## src/rtl/div11x11_pkg.sv

```systemverilog
// Shared FP mantissa-path definitions: widths, divider FSM encoding and
// the operand-load helper used by the mantissa divider.
package div11x11_pkg;

  // Stored mantissa width (hidden bit not included).
  localparam int MW = 10;
  // Quotient width: one integer bit plus MW+1 fraction bits.
  localparam int QW = MW + 2;
  // Operand width once the hidden 1 is prepended.
  localparam int OW = MW + 1;
  // Partial-remainder width: two guard bits above the operand.
  localparam int RW = MW + 3;
  // Iteration counter width, enough to count 0..QW-1.
  localparam int CW = $clog2(QW);

  typedef enum logic [1:0] {
    ST_IDLE = 2'd0,
    ST_ITER = 2'd1,
    ST_DONE = 2'd2
  } div_state_e;

  // Initial partial remainder: dividend with hidden bit and two zero guard bits.
  function automatic logic [RW-1:0] load_rem(input logic [MW-1:0] frac);
    load_rem = {2'b00, 1'b1, frac};
  endfunction

  // Divisor with its hidden bit restored.
  function automatic logic [OW-1:0] load_div(input logic [MW-1:0] frac);
    load_div = {1'b1, frac};
  endfunction

endpackage : div11x11_pkg

```

## src/rtl/div11x11_div_step.sv

```systemverilog
// One restoring-division iteration: compare the partial remainder with the
// divisor and subtract when it fits. The caller applies the left shift.
module div_step
  import div11x11_pkg::*;
(
  input  logic [RW-1:0] r_i,
  input  logic [OW-1:0] d_i,
  output logic          q_o,
  output logic [RW-1:0] rn_o
);

  logic [RW-1:0] d_ext_s;
  logic          ge_s;

  assign d_ext_s = {2'b00, d_i};
  assign ge_s    = (r_i >= d_ext_s);

  // Restore (keep R) when the divisor does not fit, otherwise subtract it.
  always_comb begin
    q_o  = 1'b0;
    rn_o = r_i;
    if (ge_s) begin
      q_o  = 1'b1;
      rn_o = r_i - d_ext_s;
    end else begin
      q_o  = 1'b0;
      rn_o = r_i;
    end
  end

endmodule : div_step

```

## src/rtl/div11x11.sv

```systemverilog
// Sequential restoring mantissa divider. Accepts two stored mantissas on a
// start pulse, runs QW restoring iterations and presents the quotient
// floor({1,f1} * 2^(MW+1) / {1,f2}) with a sticky bit for rounding.
module div11x11
  import div11x11_pkg::*;
(
  input  logic          clk,
  input  logic          reset,
  input  logic          st,
  input  logic [MW-1:0] f1,
  input  logic [MW-1:0] f2,
  output logic          done,
  output logic [QW-1:0] result,
  output logic          sticky,
  output logic          busy
);

  localparam logic [CW-1:0] CNT_LAST = CW'(QW - 1);

  div_state_e    state_q, state_d;
  logic [RW-1:0] rem_q, rem_d;
  logic [OW-1:0] dvs_q, dvs_d;
  logic [QW-1:0] quo_q, quo_d;
  logic [CW-1:0] cnt_q, cnt_d;
  logic [QW-1:0] result_q, result_d;
  logic          sticky_q, sticky_d;
  logic          done_q, done_d;
  logic          busy_q, busy_d;

  logic          step_q_s;
  logic [RW-1:0] step_rn_s;

  div_step u_div_step (
    .r_i  (rem_q),
    .d_i  (dvs_q),
    .q_o  (step_q_s),
    .rn_o (step_rn_s)
  );

  // State, datapath and output registers; reset clears everything at once.
  always_ff @(posedge clk or posedge reset) begin
    if (reset) begin
      state_q  <= ST_IDLE;
      rem_q    <= {RW{1'b0}};
      dvs_q    <= {OW{1'b0}};
      quo_q    <= {QW{1'b0}};
      cnt_q    <= {CW{1'b0}};
      result_q <= {QW{1'b0}};
      sticky_q <= 1'b0;
      done_q   <= 1'b0;
      busy_q   <= 1'b0;
    end else begin
      state_q  <= state_d;
      rem_q    <= rem_d;
      dvs_q    <= dvs_d;
      quo_q    <= quo_d;
      cnt_q    <= cnt_d;
      result_q <= result_d;
      sticky_q <= sticky_d;
      done_q   <= done_d;
      busy_q   <= busy_d;
    end
  end

  // Next-state and datapath update for the IDLE / ITER / DONE sequence.
  always_comb begin
    state_d  = state_q;
    rem_d    = rem_q;
    dvs_d    = dvs_q;
    quo_d    = quo_q;
    cnt_d    = cnt_q;
    result_d = result_q;
    sticky_d = sticky_q;
    done_d   = done_q;
    busy_d   = busy_q;

    case (state_q)
      ST_IDLE: begin
        // Operands are captured only here; the previous result is held
        // until the new operation completes.
        if (st) begin
          rem_d   = load_rem(f1);
          dvs_d   = load_div(f2);
          quo_d   = {QW{1'b0}};
          cnt_d   = {CW{1'b0}};
          done_d  = 1'b0;
          busy_d  = 1'b1;
          state_d = ST_ITER;
        end else begin
          state_d = ST_IDLE;
        end
      end

      ST_ITER: begin
        // Shift the new quotient bit in MSB-first; the remainder after a
        // restore is always below 2*D, so dropping its top bit is lossless.
        quo_d = {quo_q[QW-2:0], step_q_s};
        rem_d = {step_rn_s[RW-2:0], 1'b0};
        cnt_d = cnt_q + {{(CW-1){1'b0}}, 1'b1};
        if (cnt_q == CNT_LAST) begin
          state_d = ST_DONE;
        end else begin
          state_d = ST_ITER;
        end
      end

      ST_DONE: begin
        // Any nonzero leftover remainder means the quotient is inexact.
        result_d = quo_q;
        sticky_d = |rem_q;
        done_d   = 1'b1;
        busy_d   = 1'b0;
        state_d  = ST_IDLE;
      end

      default: begin
        done_d  = 1'b0;
        busy_d  = 1'b0;
        state_d = ST_IDLE;
      end
    endcase
  end

  assign done   = done_q;
  assign result = result_q;
  assign sticky = sticky_q;
  assign busy   = busy_q;

endmodule : div11x11

```

## config.mk

```make
export PLATFORM = ihp-sg13g2
export DESIGN_NAME = div11x11
export DESIGN_NICKNAME = d
export VERILOG_FILES = /design/src/rtl/div11x11_pkg.sv /design/src/rtl/div11x11_div_step.sv /design/src/rtl/div11x11.sv
export SDC_FILE = /design/constraint.sdc
export NUM_CORES = 1
export LEC_CHECK = 0
export ABC_AREA = 1
export BUFFER_PORTS_ARGS = -buffer_cell sg13g2_buf_2
export CORE_ASPECT_RATIO = 0.7
export CORE_MARGIN = 25
export CORE_UTILIZATION = 30
export CTS_CLUSTER_DIAMETER = 200
export CTS_CLUSTER_SIZE = 6
export DETAILED_ROUTE_END_ITERATION = 16
export PLACE_DENSITY = 0.44
export SLEW_MARGIN = 20
export SYNTH_ARGS = -nofsm -noshare
export SYNTH_HDL_FRONTEND = slang
export SYNTH_SLANG_ARGS = --single-unit
```

## constraint.sdc

```tcl
create_clock -name clk -period 3.2 [get_ports clk]
set_input_delay 0.32 -clock clk [delete_from_list [all_inputs] [get_ports clk]]
set_output_delay 0.32 -clock clk [all_outputs]
set_load 0.005 [all_outputs]
```

# [After elaboration in Yosys (flattened, before gate mapping)]
# Cells that the tools add are included.
[op_classes] magnitude_cmp=1 reduce_logical=6 n_eq_ne=4 bitwise=1 add_sub_neg=2 mux=15
[ops] op="$pmux 13 s2" count=1
[ops] op="$mux 12" count=2
[ops] op="$pmux 12 s2" count=1
[ops] op="$ge 13x11->1" count=1
[ops] op="$mux 13" count=1
[ops] op="$reduce_or 13->1" count=1
[ops] op="$sub 12x11->12" count=1
[ops] op="$pmux 4 s2" count=1
[ops] op="$reduce_and 2->1" count=3
[ops] op="$add 4x1->4 const B" count=1
[ops] op="$eq 4x4->1 const B" count=1
[ops] op="$mux 1" count=4
[ops] op="$mux 4" count=1
[ops] op="$pmux 2 s2" count=1
[ops] op="$pmux 1 s3" count=1
[ops] op="$eq 2x1->1 const B" count=1
[ops] op="$eq 2x2->1 const B" count=1
[ops] op="$logic_not 2->1" count=1
[ops] op="$mux 2" count=1
[ops] op="$ne 2x2->1 const B" count=1
[ops] op="$pmux 1 s2" count=1
[ops] op="$reduce_bool 2->1" count=1
[ops] op="$not 1->1" count=1
[totals] ff_bits=57 inputBits=23 output_inout_bits=15 wordCells=38

# [Longest topological paths before layout]
# Gate-level depths: netlist (run 1).
[logic_depth] word_depth=3 ltp_mapped=20 mapped_depth_nobuf=20

# [Hierarchy]
# From an unflattened synthesis (run 1), not the netlist that was laid out.
[unflattened] cells_unflattened=362 area_unflattened_um2=5522.9
[by_module_without_submodules] mod="div11x11" cells_per_inst=251 seq_area_each_um2=2792.4 instances=1 area_per_inst_um2=4421.7
[by_module_without_submodules] mod="div_step" cells_per_inst=111 seq_area_each_um2=0.0 instances=1 area_per_inst_um2=1101.2

# [Least setup slack after synthesis (run 1)]
# Ideal clock, no wire load.
[synth_timing] path_type="register to register" startpoint="reg dvs_q[0]" endpoint="reg rem_q[12]" n_path_buf=2 setup_ns=0.127 period_less_slack_ns=1.485 t_required_ns=3.073 stages_incl_launch_ff=20 slack_ns=1.715 arrival_time_ns=1.358 path_cell_list="dfrbpq_1 -> inv_4 -> nor2_2 -> o21ai_1 -> nand2_1 -> nand2_2 -> nand2_2 -> nand3_1 -> nand3_1 -> nand2_1 -> nand3_1 -> nand2_1 -> nand3_1 -> nand2_1 -> nand2_2 -> nand2_2 -> buf_8 -> buf_16 -> nand2_2 -> o21ai_1"
[synth_between] elab_chain_len=3 elab_cells_between_ends=4 cone_classes="1 x add/sub; 1 x order compare; 2 x mux"
[synth_lines] item="from (decl)" line="div11x11.sv:22" rtl="logic [OW-1:0] dvs_q, dvs_d;"
[synth_lines] item="from (signal assigned)" line="div11x11.sv:45" rtl="dvs_q <= {OW{1'b0}};"
[synth_lines] item="from (signal assigned)" line="div11x11.sv:55" rtl="dvs_q <= dvs_d;"
[synth_lines] item="$sub 12x11->12 / $ge 13x11->1 (equally long branches)" line="div11x11_div_step.sv:24, div11x11_div_step.sv:16"
[synth_lines] item="$mux 12 (*)" line="div11x11_div_step.sv:22" rtl="if (ge_s) begin"
[synth_lines] item="$pmux 13 s2 (*)" line="div11x11.sv:77" rtl="case (state_q)"
[synth_lines] item="to (signal assigned)" line="div11x11.sv:44" rtl="rem_q <= {RW{1'b0}};"
[synth_lines] item="to (signal assigned)" line="div11x11.sv:54" rtl="rem_q <= rem_d;"
[synth_lines] item="to (decl)" line="div11x11.sv:21" rtl="logic [RW-1:0] rem_q, rem_d;"
# Every way passes the cells marked *; elsewhere a longest branch is shown, timed or not.
# A chain may end at the register's enable or synchronous reset.

# [Worst setup path in the final report (run 1)]
[layout_timing] startpoint="reg rem_q[1]" endpoint="reg rem_q[1]"
[layout_between] elab_chain_len=3
[layout_lines] item="$ge 13x11->1" line="div11x11_div_step.sv:16" rtl="assign ge_s = (r_i >= d_ext_s);"
[layout_lines] item="$mux 12" line="div11x11_div_step.sv:22"
[layout_lines] item="$pmux 13 s2" line="div11x11.sv:77"
# No other way between the ends.

==> results of run 1 <==
==> report_power, final <==
group | total [W] | switching (W) | internal, W
Sequential | 0.00161 | 0.000160 | 0.00145
Clock | 0.00103 | 0.000281 | 0.000752
Combinational | 0.00111 | 0.000640 | 0.000473
==> worst min path at each step <==
stage              from       end  slack [ps]  depth (start not counted)
3_3_place_gp   quo_q[2]  quo_q[3]         270                          2
3_5_place_dp   quo_q[5]  quo_q[6]         280                          2
5_1_grt           f2[2]  dvs_q[2]         180                          3
2_1_floorplan  cnt_q[3]  cnt_q[3]         260                          1
4_1_cts           f2[2]  dvs_q[2]         170                          3
6_report          f2[2]  dvs_q[2]         190                          3
==> kinds of logic after synthesis <==
group	synth area share
AND/OR/NAND/NOR	0.163
AO/OA/AOI/OAI	0.168
flip-flops	0.545
buffers and inverters	0.0702
XOR/XNOR	0.0425
multiplexers	0.0106
==> final cells by class <==
cell class	instances	area (um2)
inverter	40	225
fill	1059	10200
clock inverter	7	38.1
sequential	57	2790
timing repair buffer	62	517
clock buffer	17	749
multi-input combinational	215	1970
==> metal layers <==
| layer | vias up | track usage | part of all wire |
|---|---|---|---|
| Metal1 | 1253 | - | - |
| Metal2 | 982 | 0.103 | 0.53 |
| Metal3 | 12 | 0.0727 | 0.46 |
| Metal4 | 0 | 0 | 0.0034 |
| Metal5 | - | 0 | 0 |
==> sequential cells by signal, indices dropped and copies added, names as in the netlist, 2 cells and up <==
signal,count
rem_q,13
quo_q,12
state_q,2
dvs_q,11
result,12
cnt_q,4
==> Yosys cell counts <==
cell type	count
a22oi_1	6
dfrbpq_1	57
inv_4	1
nand4_1	1
nor4_1	3
nand2_1	56
xor2_1	4
nor2_2	3
buf_16	1
o21ai_1	56
buf_8	1
buf_1	9
nor3_1	4
nand2_2	5
mux2_1	3
nor2b_1	2
a21oi_1	29
inv_1	38
xnor2_1	11
nor2_1	16
nand3_1	7
a21o_1	2
inv_2	1
nand2b_1	7
==> worst max-delay path, delay by kind of cell (launching register included) <==
| kind | cells | cell delay [ps] |
|---|---|---|
| AO/OA/AOI/OAI | 1 | 130 |
| buffers and inverters | 1 | 170 |
| flip-flops | 1 | 230 |
| AND/OR/NAND/NOR | 18 | 1220 |
==> metrics by stage <==
stage,power (W),instances,hold slack (ps),setup slack (ps),util
6_report,0.00375,398,194,1330,0.382
5_1_grt,0.00402,398,185,1140,0.382
2_1_floorplan,0.00246,323,264,1670,-
4_1_cts,0.00379,398,172,1320,0.382
3_5_place_dp,0.00273,374,279,1360,0.334
3_3_place_gp,0.00275,374,274,1400,0.334
==> results.py, run 1 <==
metrics = {
    "run_status": {
        "outcome": "complete, but fails checks",
        "violations": "fanout limit",
    },
    "detailed_routing": {
        "wl_per_cell_um": 24.7,
        "dr_wl_metal3_mm": 4.56,
        "first_iter_violations": 134,
        "wl_mm": 9.83,
        "wl_metal4_um": 33,
        "drt-pass1-iter-count": 4,
        "drc": 0,
        "ant_nets": 0,
        "avgViaCountPerCell": 5.65,
        "num_vias": 2247,
        "drt-metal2-wl_mm": 5.23,
    },
    "layout": {
        "final_area_um2": 6290,
        "drive_gt1_frac": 0.161,
        "final_cell_mix": "dfrbpq_1, nand2_1, o21ai_1",
        "diodes": 0,
        "mostFrequentLayoutCell": "dfrbpq_1",
        "finalNetCount": 416,
        "areaGrowthSynthToFinish_pct": 22.9,
    },
    "sta": {
        "fin_worst_skew_ps": 4.74,
        "rsz0062_at_grt": "no",
        "drv_slew": 0,
        "fin_crit_ps": 1870,
        "max_slew_margin": 0.859,
        "max_freq_ghz": 0.534,
        "tightest_slew_ps": 355,
        "fanout_violations": 1,
        "final-setup-viol-count": 0,
        "tns_ps": 0,
        "post-route-period-util": 0.585,
        "finalHoldViolCount": 0,
    },
    "clocking": {
        "clk_pin_slew_ps": 30,
        "ctsHoldBuffers": 0,
        "clock-sinks": 57,
        "cts_tree": "done",
        "cts_root_buf": "buf_8",
        "cts-resized-gates": 0,
        "postCtsSetupRepairBufs": 0,
        "cts_max_level": 4,
        "numCtsBuffers": 17,
        "clock_latency_ps": 290,
        "clockBufferDepth": 2,
    },
    "global_routing": {
        "grtUsageTotal": 0.0431,
        "gr-total-overflow": 0,
        "antenna_found_initial": 0,
        "grt_max_degree": 17,
        "first_global_vias": 2535,
        "grt_pass1_wl_mm": 16.0,
    },
    "run": {
        "maxCapViolations": 0,
    },
    "synth": {
        "synth_nets": 346,
        "synth_area_um2": 5120,
        "postSynthAreaPerCell_um2": 15.9,
        "ys_seq_area_frac": 0.545,
        "yosysUniqueCellTypes": 24,
        "synth.top_cell.area_share": 0.545,
        "ys_warn_count": 1,
        "syn_inst": 323,
        "synth-seq-cells": 57,
        "synthTopCellsByArea": "dfrbpq_1, o21ai_1, nand2_1, a21oi_1, inv_1",
        "yosys.area.top_type": "dfrbpq_1",
    },
    "placed_design": {
        "place_congestion": 0.471,
        "numPortBuffers": 37,
        "hpwl_mm": 7.53,
        "placed_cell_area_um2": 5500,
    },
    "die": {
        "design.core.area_um2": 16500,
        "start_util": 0.311,
        "ios": 38,
        "die_h_um": 159,
        "dieArea_um2": 32800,
        "taps": 0,
        "rows": 28,
        "die-width_um": 206,
    },
    "critical_path": {
        "worstPathRequired_ps": 3370,
        "worstRegToRegCells": 20,
        "cp_cell_sequence": "nor2_2 -> o21ai_1 -> nand2_1 -> nand2_2 -> nand2_2 -> nand3_1 -> nand3_1 -> nand2_1 -> nand3_1 -> nand2_1 -> nand3_1 -> nand2_1 -> nand2_2 -> nand2_2 -> buf_1 -> nand2_1 -> nand2_1 -> nand3_1 -> nand2_1 -> nand2_1",
        "worstSetupPathType": "register to register",
        "rr_endpoint": "rem_q[1]",
        "critPathLaunch": "rem_q[1]",
        "path_max_fanout": 8,
        "crit_path_frequent_cell": "nand2_1",
        "reg2reg_slack_ps": 1330,
        "cp_slowest_cell": "dfrbpq_1",
        "start_kind": "register",
        "critPathMaxStageDelay_ps": 230,
        "r2r_start": "rem_q[1]",
        "endpoint_kind": "register",
        "endpoint": "rem_q[1]",
        "arrival_ps": 2040,
    },
    "power_and_ir_drop": {
        "peakVddDrop_uv": 18500,
        "p_per_area_nw_per_um2": 597,
        "power.leakage_nw": 672,
    },
    "worst_hold_path": {
        "hold_path_class": "input pin to register",
    },
}
No activity file was read; power rests on OpenSTA's default activity.
==> run 2: changes to the inputs <==
--- a/config.mk
+++ b/config.mk
@@ -13,7 +13,7 @@
 export CTS_CLUSTER_DIAMETER = 200
 export CTS_CLUSTER_SIZE = 6
 export DETAILED_ROUTE_END_ITERATION = 16
-export PLACE_DENSITY = 0.44
+export PLACE_DENSITY = 0.46
 export SLEW_MARGIN = 20
 export SYNTH_ARGS = -nofsm -noshare
 export SYNTH_HDL_FRONTEND = slang
==> constraint.sdc (replaced) <==
create_clock -name clk -period 1.6 [get_ports clk]
set_input_delay 0.16 -clock clk [delete_from_list [all_inputs] [get_ports clk]]
set_output_delay 0.16 -clock clk [all_outputs]
set_load 0.005 [all_outputs]
==> run 2 against run 1 <==
The flow finishes with violations (fanout limit, setup timing). Core utilization rose by 2.1 points. Die area unchanged. Clock skew grew 3.5 ps. Maximum frequency increased by 9.1%. Total power is 110% higher. Critical path depth is 1 higher. Non-clock buffer count up 36. Sequential power grew 98%. Global-route usage barely moved. Worst setup slack worse by 1400 ps. Clock power grew 100%. Largest power group unchanged.
==> results.py, run 2 (same netlist as run 1, synthesis figures left out) <==
metrics = {
    "layout": {
        "areaGrowthSynthToFinish_pct": 29.4,
        "mostFrequentLayoutCell": "dfrbpq_1",
        "diodes": 0,
        "instances_no_fill": 434,
        "final_cell_mix": "dfrbpq_1, o21ai_1, nand2_1, buf_1, inv_1",
        "finalNetCount": 452,
        "drive_gt1_frac": 0.177,
        "final_area_um2": 6630,
        "largest_register_ffs": 13,
        "largest_register": "rem_q",
    },
    "critical_path": {
        "critPathMaxStageDelay_ps": 190,
        "arrival_ps": 1880,
        "worstSetupPathType": "register to register",
        "critPathLaunch": "dvs_q[0]",
        "r2r_start": "dvs_q[0]",
        "cp_slowest_cell": "dfrbpq_1",
        "crit_path_frequent_cell": "buf_1",
        "endpoint_kind": "register",
        "path_max_fanout": 2,
        "cp_cell_sequence": "inv_4 -> nor2_2 -> o21ai_1 -> nand2_1 -> nand2_2 -> nand2_2 -> nand3_1 -> nand3_1 -> nand2_2 -> buf_1 -> buf_1 -> buf_1 -> buf_1 -> buf_1 -> buf_1 -> buf_1 -> a21oi_1 -> nand2b_1 -> a21oi_2 -> o21ai_1 -> a21oi_1",
        "worstPathRequired_ps": 1760,
        "start_kind": "register",
    },
    "global_routing": {
        "first_global_vias": 2555,
        "antenna_found_initial": 0,
        "grtUsageTotal": 0.0433,
        "gr-total-overflow": 0,
        "grt_pass1_wl_mm": 15.9,
        "grt_max_degree": 17,
    },
    "power_and_ir_drop": {
        "power.leakage_nw": 655,
        "peakVddDrop_uv": 23900,
        "p_per_area_nw_per_um2": 1190,
    },
    "worst_hold_path": {
        "min-delay-start": "f2[5]",
        "hold_path_class": "input pin to register",
    },
    "detailed_routing": {
        "drt-pass1-iter-count": 4,
        "wl_per_cell_um": 23.2,
        "drc": 0,
        "wl_mm": 10.1,
        "first_iter_violations": 121,
        "avgViaCountPerCell": 5.59,
        "ant_nets": 0,
        "num_vias": 2427,
    },
    "sta": {
        "final-setup-viol-count": 13,
        "post-route-period-util": 1.07,
        "rsz0062_at_grt": "yes",
        "tns_ps": -800,
        "tightest_slew_ps": 385,
        "timing.final.ws_setup_ps": -116,
        "finalHoldViolCount": 0,
        "drv_slew": 0,
        "fin_worst_skew_ps": 8.23,
        "fanout_violations": 1,
        "max_slew_margin": 0.846,
        "timing.hold.ws_ps": 35.2,
        "fin_crit_ps": 1720,
        "max_freq_ghz": 0.583,
    },
    "die": {
        "start_util": 0.311,
        "ios": 38,
        "dieArea_um2": 32800,
        "taps": 0,
        "die_h_um": 159,
        "rows": 28,
        "die-width_um": 206,
        "design.core.area_um2": 16500,
    },
    "placed_design": {
        "place_ws_ps": -114,
        "dpl.cell_count": 397,
        "numPortBuffers": 37,
        "place_congestion": 0.471,
        "hpwl_mm": 7.77,
        "placed_cell_area_um2": 5710,
    },
    "clocking": {
        "cts_max_level": 4,
        "numCtsBuffers": 17,
        "cts_root_buf": "buf_8",
        "clockBufferDepth": 2,
        "clock_latency_ps": 290,
        "cts_tree": "done",
        "clk_pin_slew_ps": 30,
        "clock-sinks": 57,
        "ctsHoldBuffers": 0,
    },
    "run_status": {
        "outcome": "complete, but fails checks",
        "violations": "fanout limit, setup timing",
    },
    "run": {
        "maxCapViolations": 0,
    },
}
[run 2: power by group]
group | internal (W) | switching [W]
clock | 0.00151 | 0.000563
combinational | 0.00122 | 0.00145
sequential | 0.00289 | 0.000289
total | 0.00561 | 0.00230
[run 2: path summary, 6_finish.rpt]
kind                             end  slack [ps]  cells after the start
min reg2reg                quo_q[10]         280                      2
min in group asynchronous  result[4]         210                      2
max in group asynchronous   dvs_q[8]         920                      4
min                         dvs_q[5]          40                      3
max reg2reg                 rem_q[8]        -120                     21
max                         rem_q[8]        -120                     21
[run 2: worst max-delay path, delay by kind of cell (launching register included)]
family	cells	cell delay [ps]
flops	1	190
buf+inv	8	480
compound gates	5	380
simple gates	8	530
[run 2: layout make-up]
cell class	instances	area, um2
Clock inverter	7	38.1
Clock buffer	17	749
Sequential cell	57	2790
Fill cell	1055	9830
Inverter	40	225
Multi-Input combinational cell	215	2000
Timing Repair Buffer	98	826
[run 2: layer usage]
metal	GRT usage	up-vias	routed length, um
Metal1	-	1327	-
Metal5	0	-	0
Metal3	0.0757	12	4720
Metal2	0.0998	1088	5300
Metal4	0	0	73
[run 2: stage by stage]
step	utilization	total power, W
after floorplan	-	0.00491
after global placement	0.347	0.00565
after detailed placement	0.347	0.00566
after CTS	0.400	0.00789
after global routing	0.403	0.00845
final	0.403	0.00791
[run 2: repair_timing]
item                                    4_1_cts  5_1_grt
gates resized for setup                       4        3
endpoints found under the setup margin       13       13
pin swaps                                     3        3
setup buffers                                 9        4
==> run 3: changes to the inputs <==
--- a/config.mk
+++ b/config.mk
@@ -7,7 +7,6 @@
 export LEC_CHECK = 0
 export ABC_AREA = 1
 export BUFFER_PORTS_ARGS = -buffer_cell sg13g2_buf_2
-export CORE_ASPECT_RATIO = 0.7
 export CORE_MARGIN = 25
 export CORE_UTILIZATION = 30
 export CTS_CLUSTER_DIAMETER = 200
==> run 3 against run 2 <==
The flow still finishes with violations (fanout limit, setup timing). Combinational power increased by 8.6%. Largest cell class unchanged. Worst setup slack better by 38 ps. Sequential power about the same.
==> results.py, run 3 (same netlist as run 1, synthesis figures left out) <==
metrics = {
    "global_routing": {
        "grt_pass1_wl_mm": 17.1,
        "antenna_found_initial": 0,
        "gr-total-overflow": 0,
        "grt_max_degree": 17,
        "first_global_vias": 2647,
        "grtUsageTotal": 0.0463,
    },
    "die": {
        "design.core.area_um2": 16700,
        "die_h_um": 181,
        "taps": 0,
        "die-width_um": 181,
        "ios": 38,
        "start_util": 0.306,
        "dieArea_um2": 32600,
        "rows": 34,
    },
    "power_and_ir_drop": {
        "clockPowerShare": 0.164,
        "p_switching_w": 0.00226,
        "p_seq_frac": 0.439,
        "swShare": 0.311,
        "p_total_w": 0.00727,
        "p_per_area_nw_per_um2": 1110,
        "intPower_w": 0.00501,
        "power.leakage_nw": 670,
        "peakVddDrop_uv": 27200,
        "combPwrFrac": 0.397,
    },
    "layout": {
        "drive_gt1_frac": 0.179,
        "final_cell_mix": "buf_1, o21ai_1, dfrbpq_1",
        "areaGrowthSynthToFinish_pct": 27.5,
        "largest_register_ffs": 13,
        "finalNetCount": 471,
        "diodes": 0,
        "largest_register": "rem_q",
        "mostFrequentLayoutCell": "buf_1",
        "final_area_um2": 6530,
    },
    "clocking": {
        "clock-sinks": 57,
        "cts_max_level": 4,
        "numCtsBuffers": 17,
        "clk_pin_slew_ps": 30,
        "clockBufferDepth": 2,
        "cts_tree": "done",
        "clock_latency_ps": 330,
        "cts_root_buf": "buf_4",
    },
    "critical_path": {
        "endpoint_kind": "register",
        "worstPathRequired_ps": 1810,
        "reg2reg_slack_ps": -80,
        "worstSetupPathType": "register to register",
        "arrival_ps": 1890,
        "path_max_fanout": 6,
        "start_kind": "register",
        "r2r_start": "dvs_q[0]",
        "worstRegToRegCells": 21,
        "rr_endpoint": "rem_q[1]",
    },
    "worst_hold_path": {
        "hold_path_class": "input pin to register",
        "min-delay-start": "f2[3]",
        "min_path_cells": 2,
        "holdPathEnd": "dvs_q[3]",
    },
    "sta": {
        "fanout_violations": 1,
        "fin_crit_ps": 1680,
        "max_freq_ghz": 0.596,
        "timing.hold.ws_ps": 27.5,
        "final-setup-viol-count": 11,
        "post-route-period-util": 1.05,
        "finalHoldViolCount": 0,
        "tightest_slew_ps": 261,
        "max_slew_margin": 0.896,
        "rsz0062_at_grt": "yes",
        "drv_slew": 0,
        "timing.final.ws_setup_ps": -78.0,
        "fin_worst_skew_ps": 3.85,
        "tns_ps": -473,
    },
    "detailed_routing": {
        "avgViaCountPerCell": 5.48,
        "drt-pass1-iter-count": 4,
        "num_vias": 2482,
        "ant_nets": 0,
        "first_iter_violations": 117,
        "wl_per_cell_um": 23.6,
        "wl_mm": 10.7,
        "drc": 0,
    },
    "placed_design": {
        "place_congestion": 0.460,
        "hpwl_mm": 7.81,
        "placed_cell_area_um2": 5650,
        "numPortBuffers": 37,
    },
    "run_status": {
        "outcome": "complete, but fails checks",
        "violations": "fanout limit, setup timing",
    },
    "run": {
        "maxCapViolations": 0,
    },
}
[run 3: changes by cell type in the layout (fill, tap and decap cells not counted), moves of 2 or more]
cell,change
buf_8,+17
buf_16,-16
buf_1,+12
dlygate4sd3_1,+8
buf_2,-4
buf_4,+2
dfrbpq_1,-2
dfrbpq_2,+2
[run 3: timing repair]
item,4_1_cts,5_1_grt
hold buffers,8,0
endpoints found under the setup margin,11,13
setup buffers,28,10
pin swaps,1,8
resized for setup,4,10
endpoints found under the hold margin,8,0
[run 3: metal layers]
layer | wire (um) | GRT usage | part of all wire | vias up
Metal5 | 0 | 0 | 0 | -
Metal4 | 177 | 0 | 0.017 | 0
Metal3 | 4790 | 0.0757 | 0.45 | 36
Metal2 | 5730 | 0.114 | 0.54 | 1081
Metal1 | - | - | - | 1365
[run 3: stage by stage]
stage                     instances  worst slack, ps  utilization
after floorplan                 323              115            -
after global placement          388            -14.0        0.338
after detailed placement        388            -43.4        0.338
after CTS                       448            -8.21        0.384
after global routing            453             -207        0.390
final                           453            -78.0        0.390
[run 3: final cells by class]
class	count	area (um2)
clock buffer	17	392
clock inverter	7	38.1
fill	1091	10200
inverter	40	227
multi-input combinational	215	2010
sequential	57	2800
timing repair buffer	117	1070
[run 3: worst max-delay path by stage]
stage	from	endpoint	slack, ps	depth (start not counted)
6_report	dvs_q[0]	rem_q[1]	-80	21
5_1_grt	dvs_q[1]	rem_q[1]	-210	21
4_1_cts	dvs_q[1]	rem_q[3]	-8	19
3_5_place_dp	dvs_q[0]	rem_q[6]	-40	19
3_3_place_gp	rem_q[1]	rem_q[3]	-10	18
2_1_floorplan	dvs_q[0]	rem_q[12]	120	19
[run 3: power groups by stage]
| stage | Clock (W) | Sequential (W) | Combinational (W) |
|---|---|---|---|
| floorplan | 0 | 0.00315 | 0.00177 |
| CTS | 0.00122 | 0.00320 | 0.00269 |
| global placement | 0 | 0.00320 | 0.00239 |
| global route | 0.00129 | 0.00325 | 0.00329 |
| detailed placement | 0 | 0.00321 | 0.00241 |
| finish | 0.00119 | 0.00319 | 0.00289 |
[run 3: critical path: stages (launching register included)]
cell	delay [ps]
dfrbpq_2	190
inv_4	30
nor2_2	30
o21ai_1	110
nand2_1	80
nand2_2	50
nand2_2	50
nand3_1	60
nand3_1	90
nand2_2	50
nand3_1	110
nand2_1	70
nand3_1	100
nand2_1	60
nand2_2	60
nand2_2	80
buf_1	90
buf_1	60
nand3_1	70
nand3_1	50
nand2_1	50
nand2_1	30
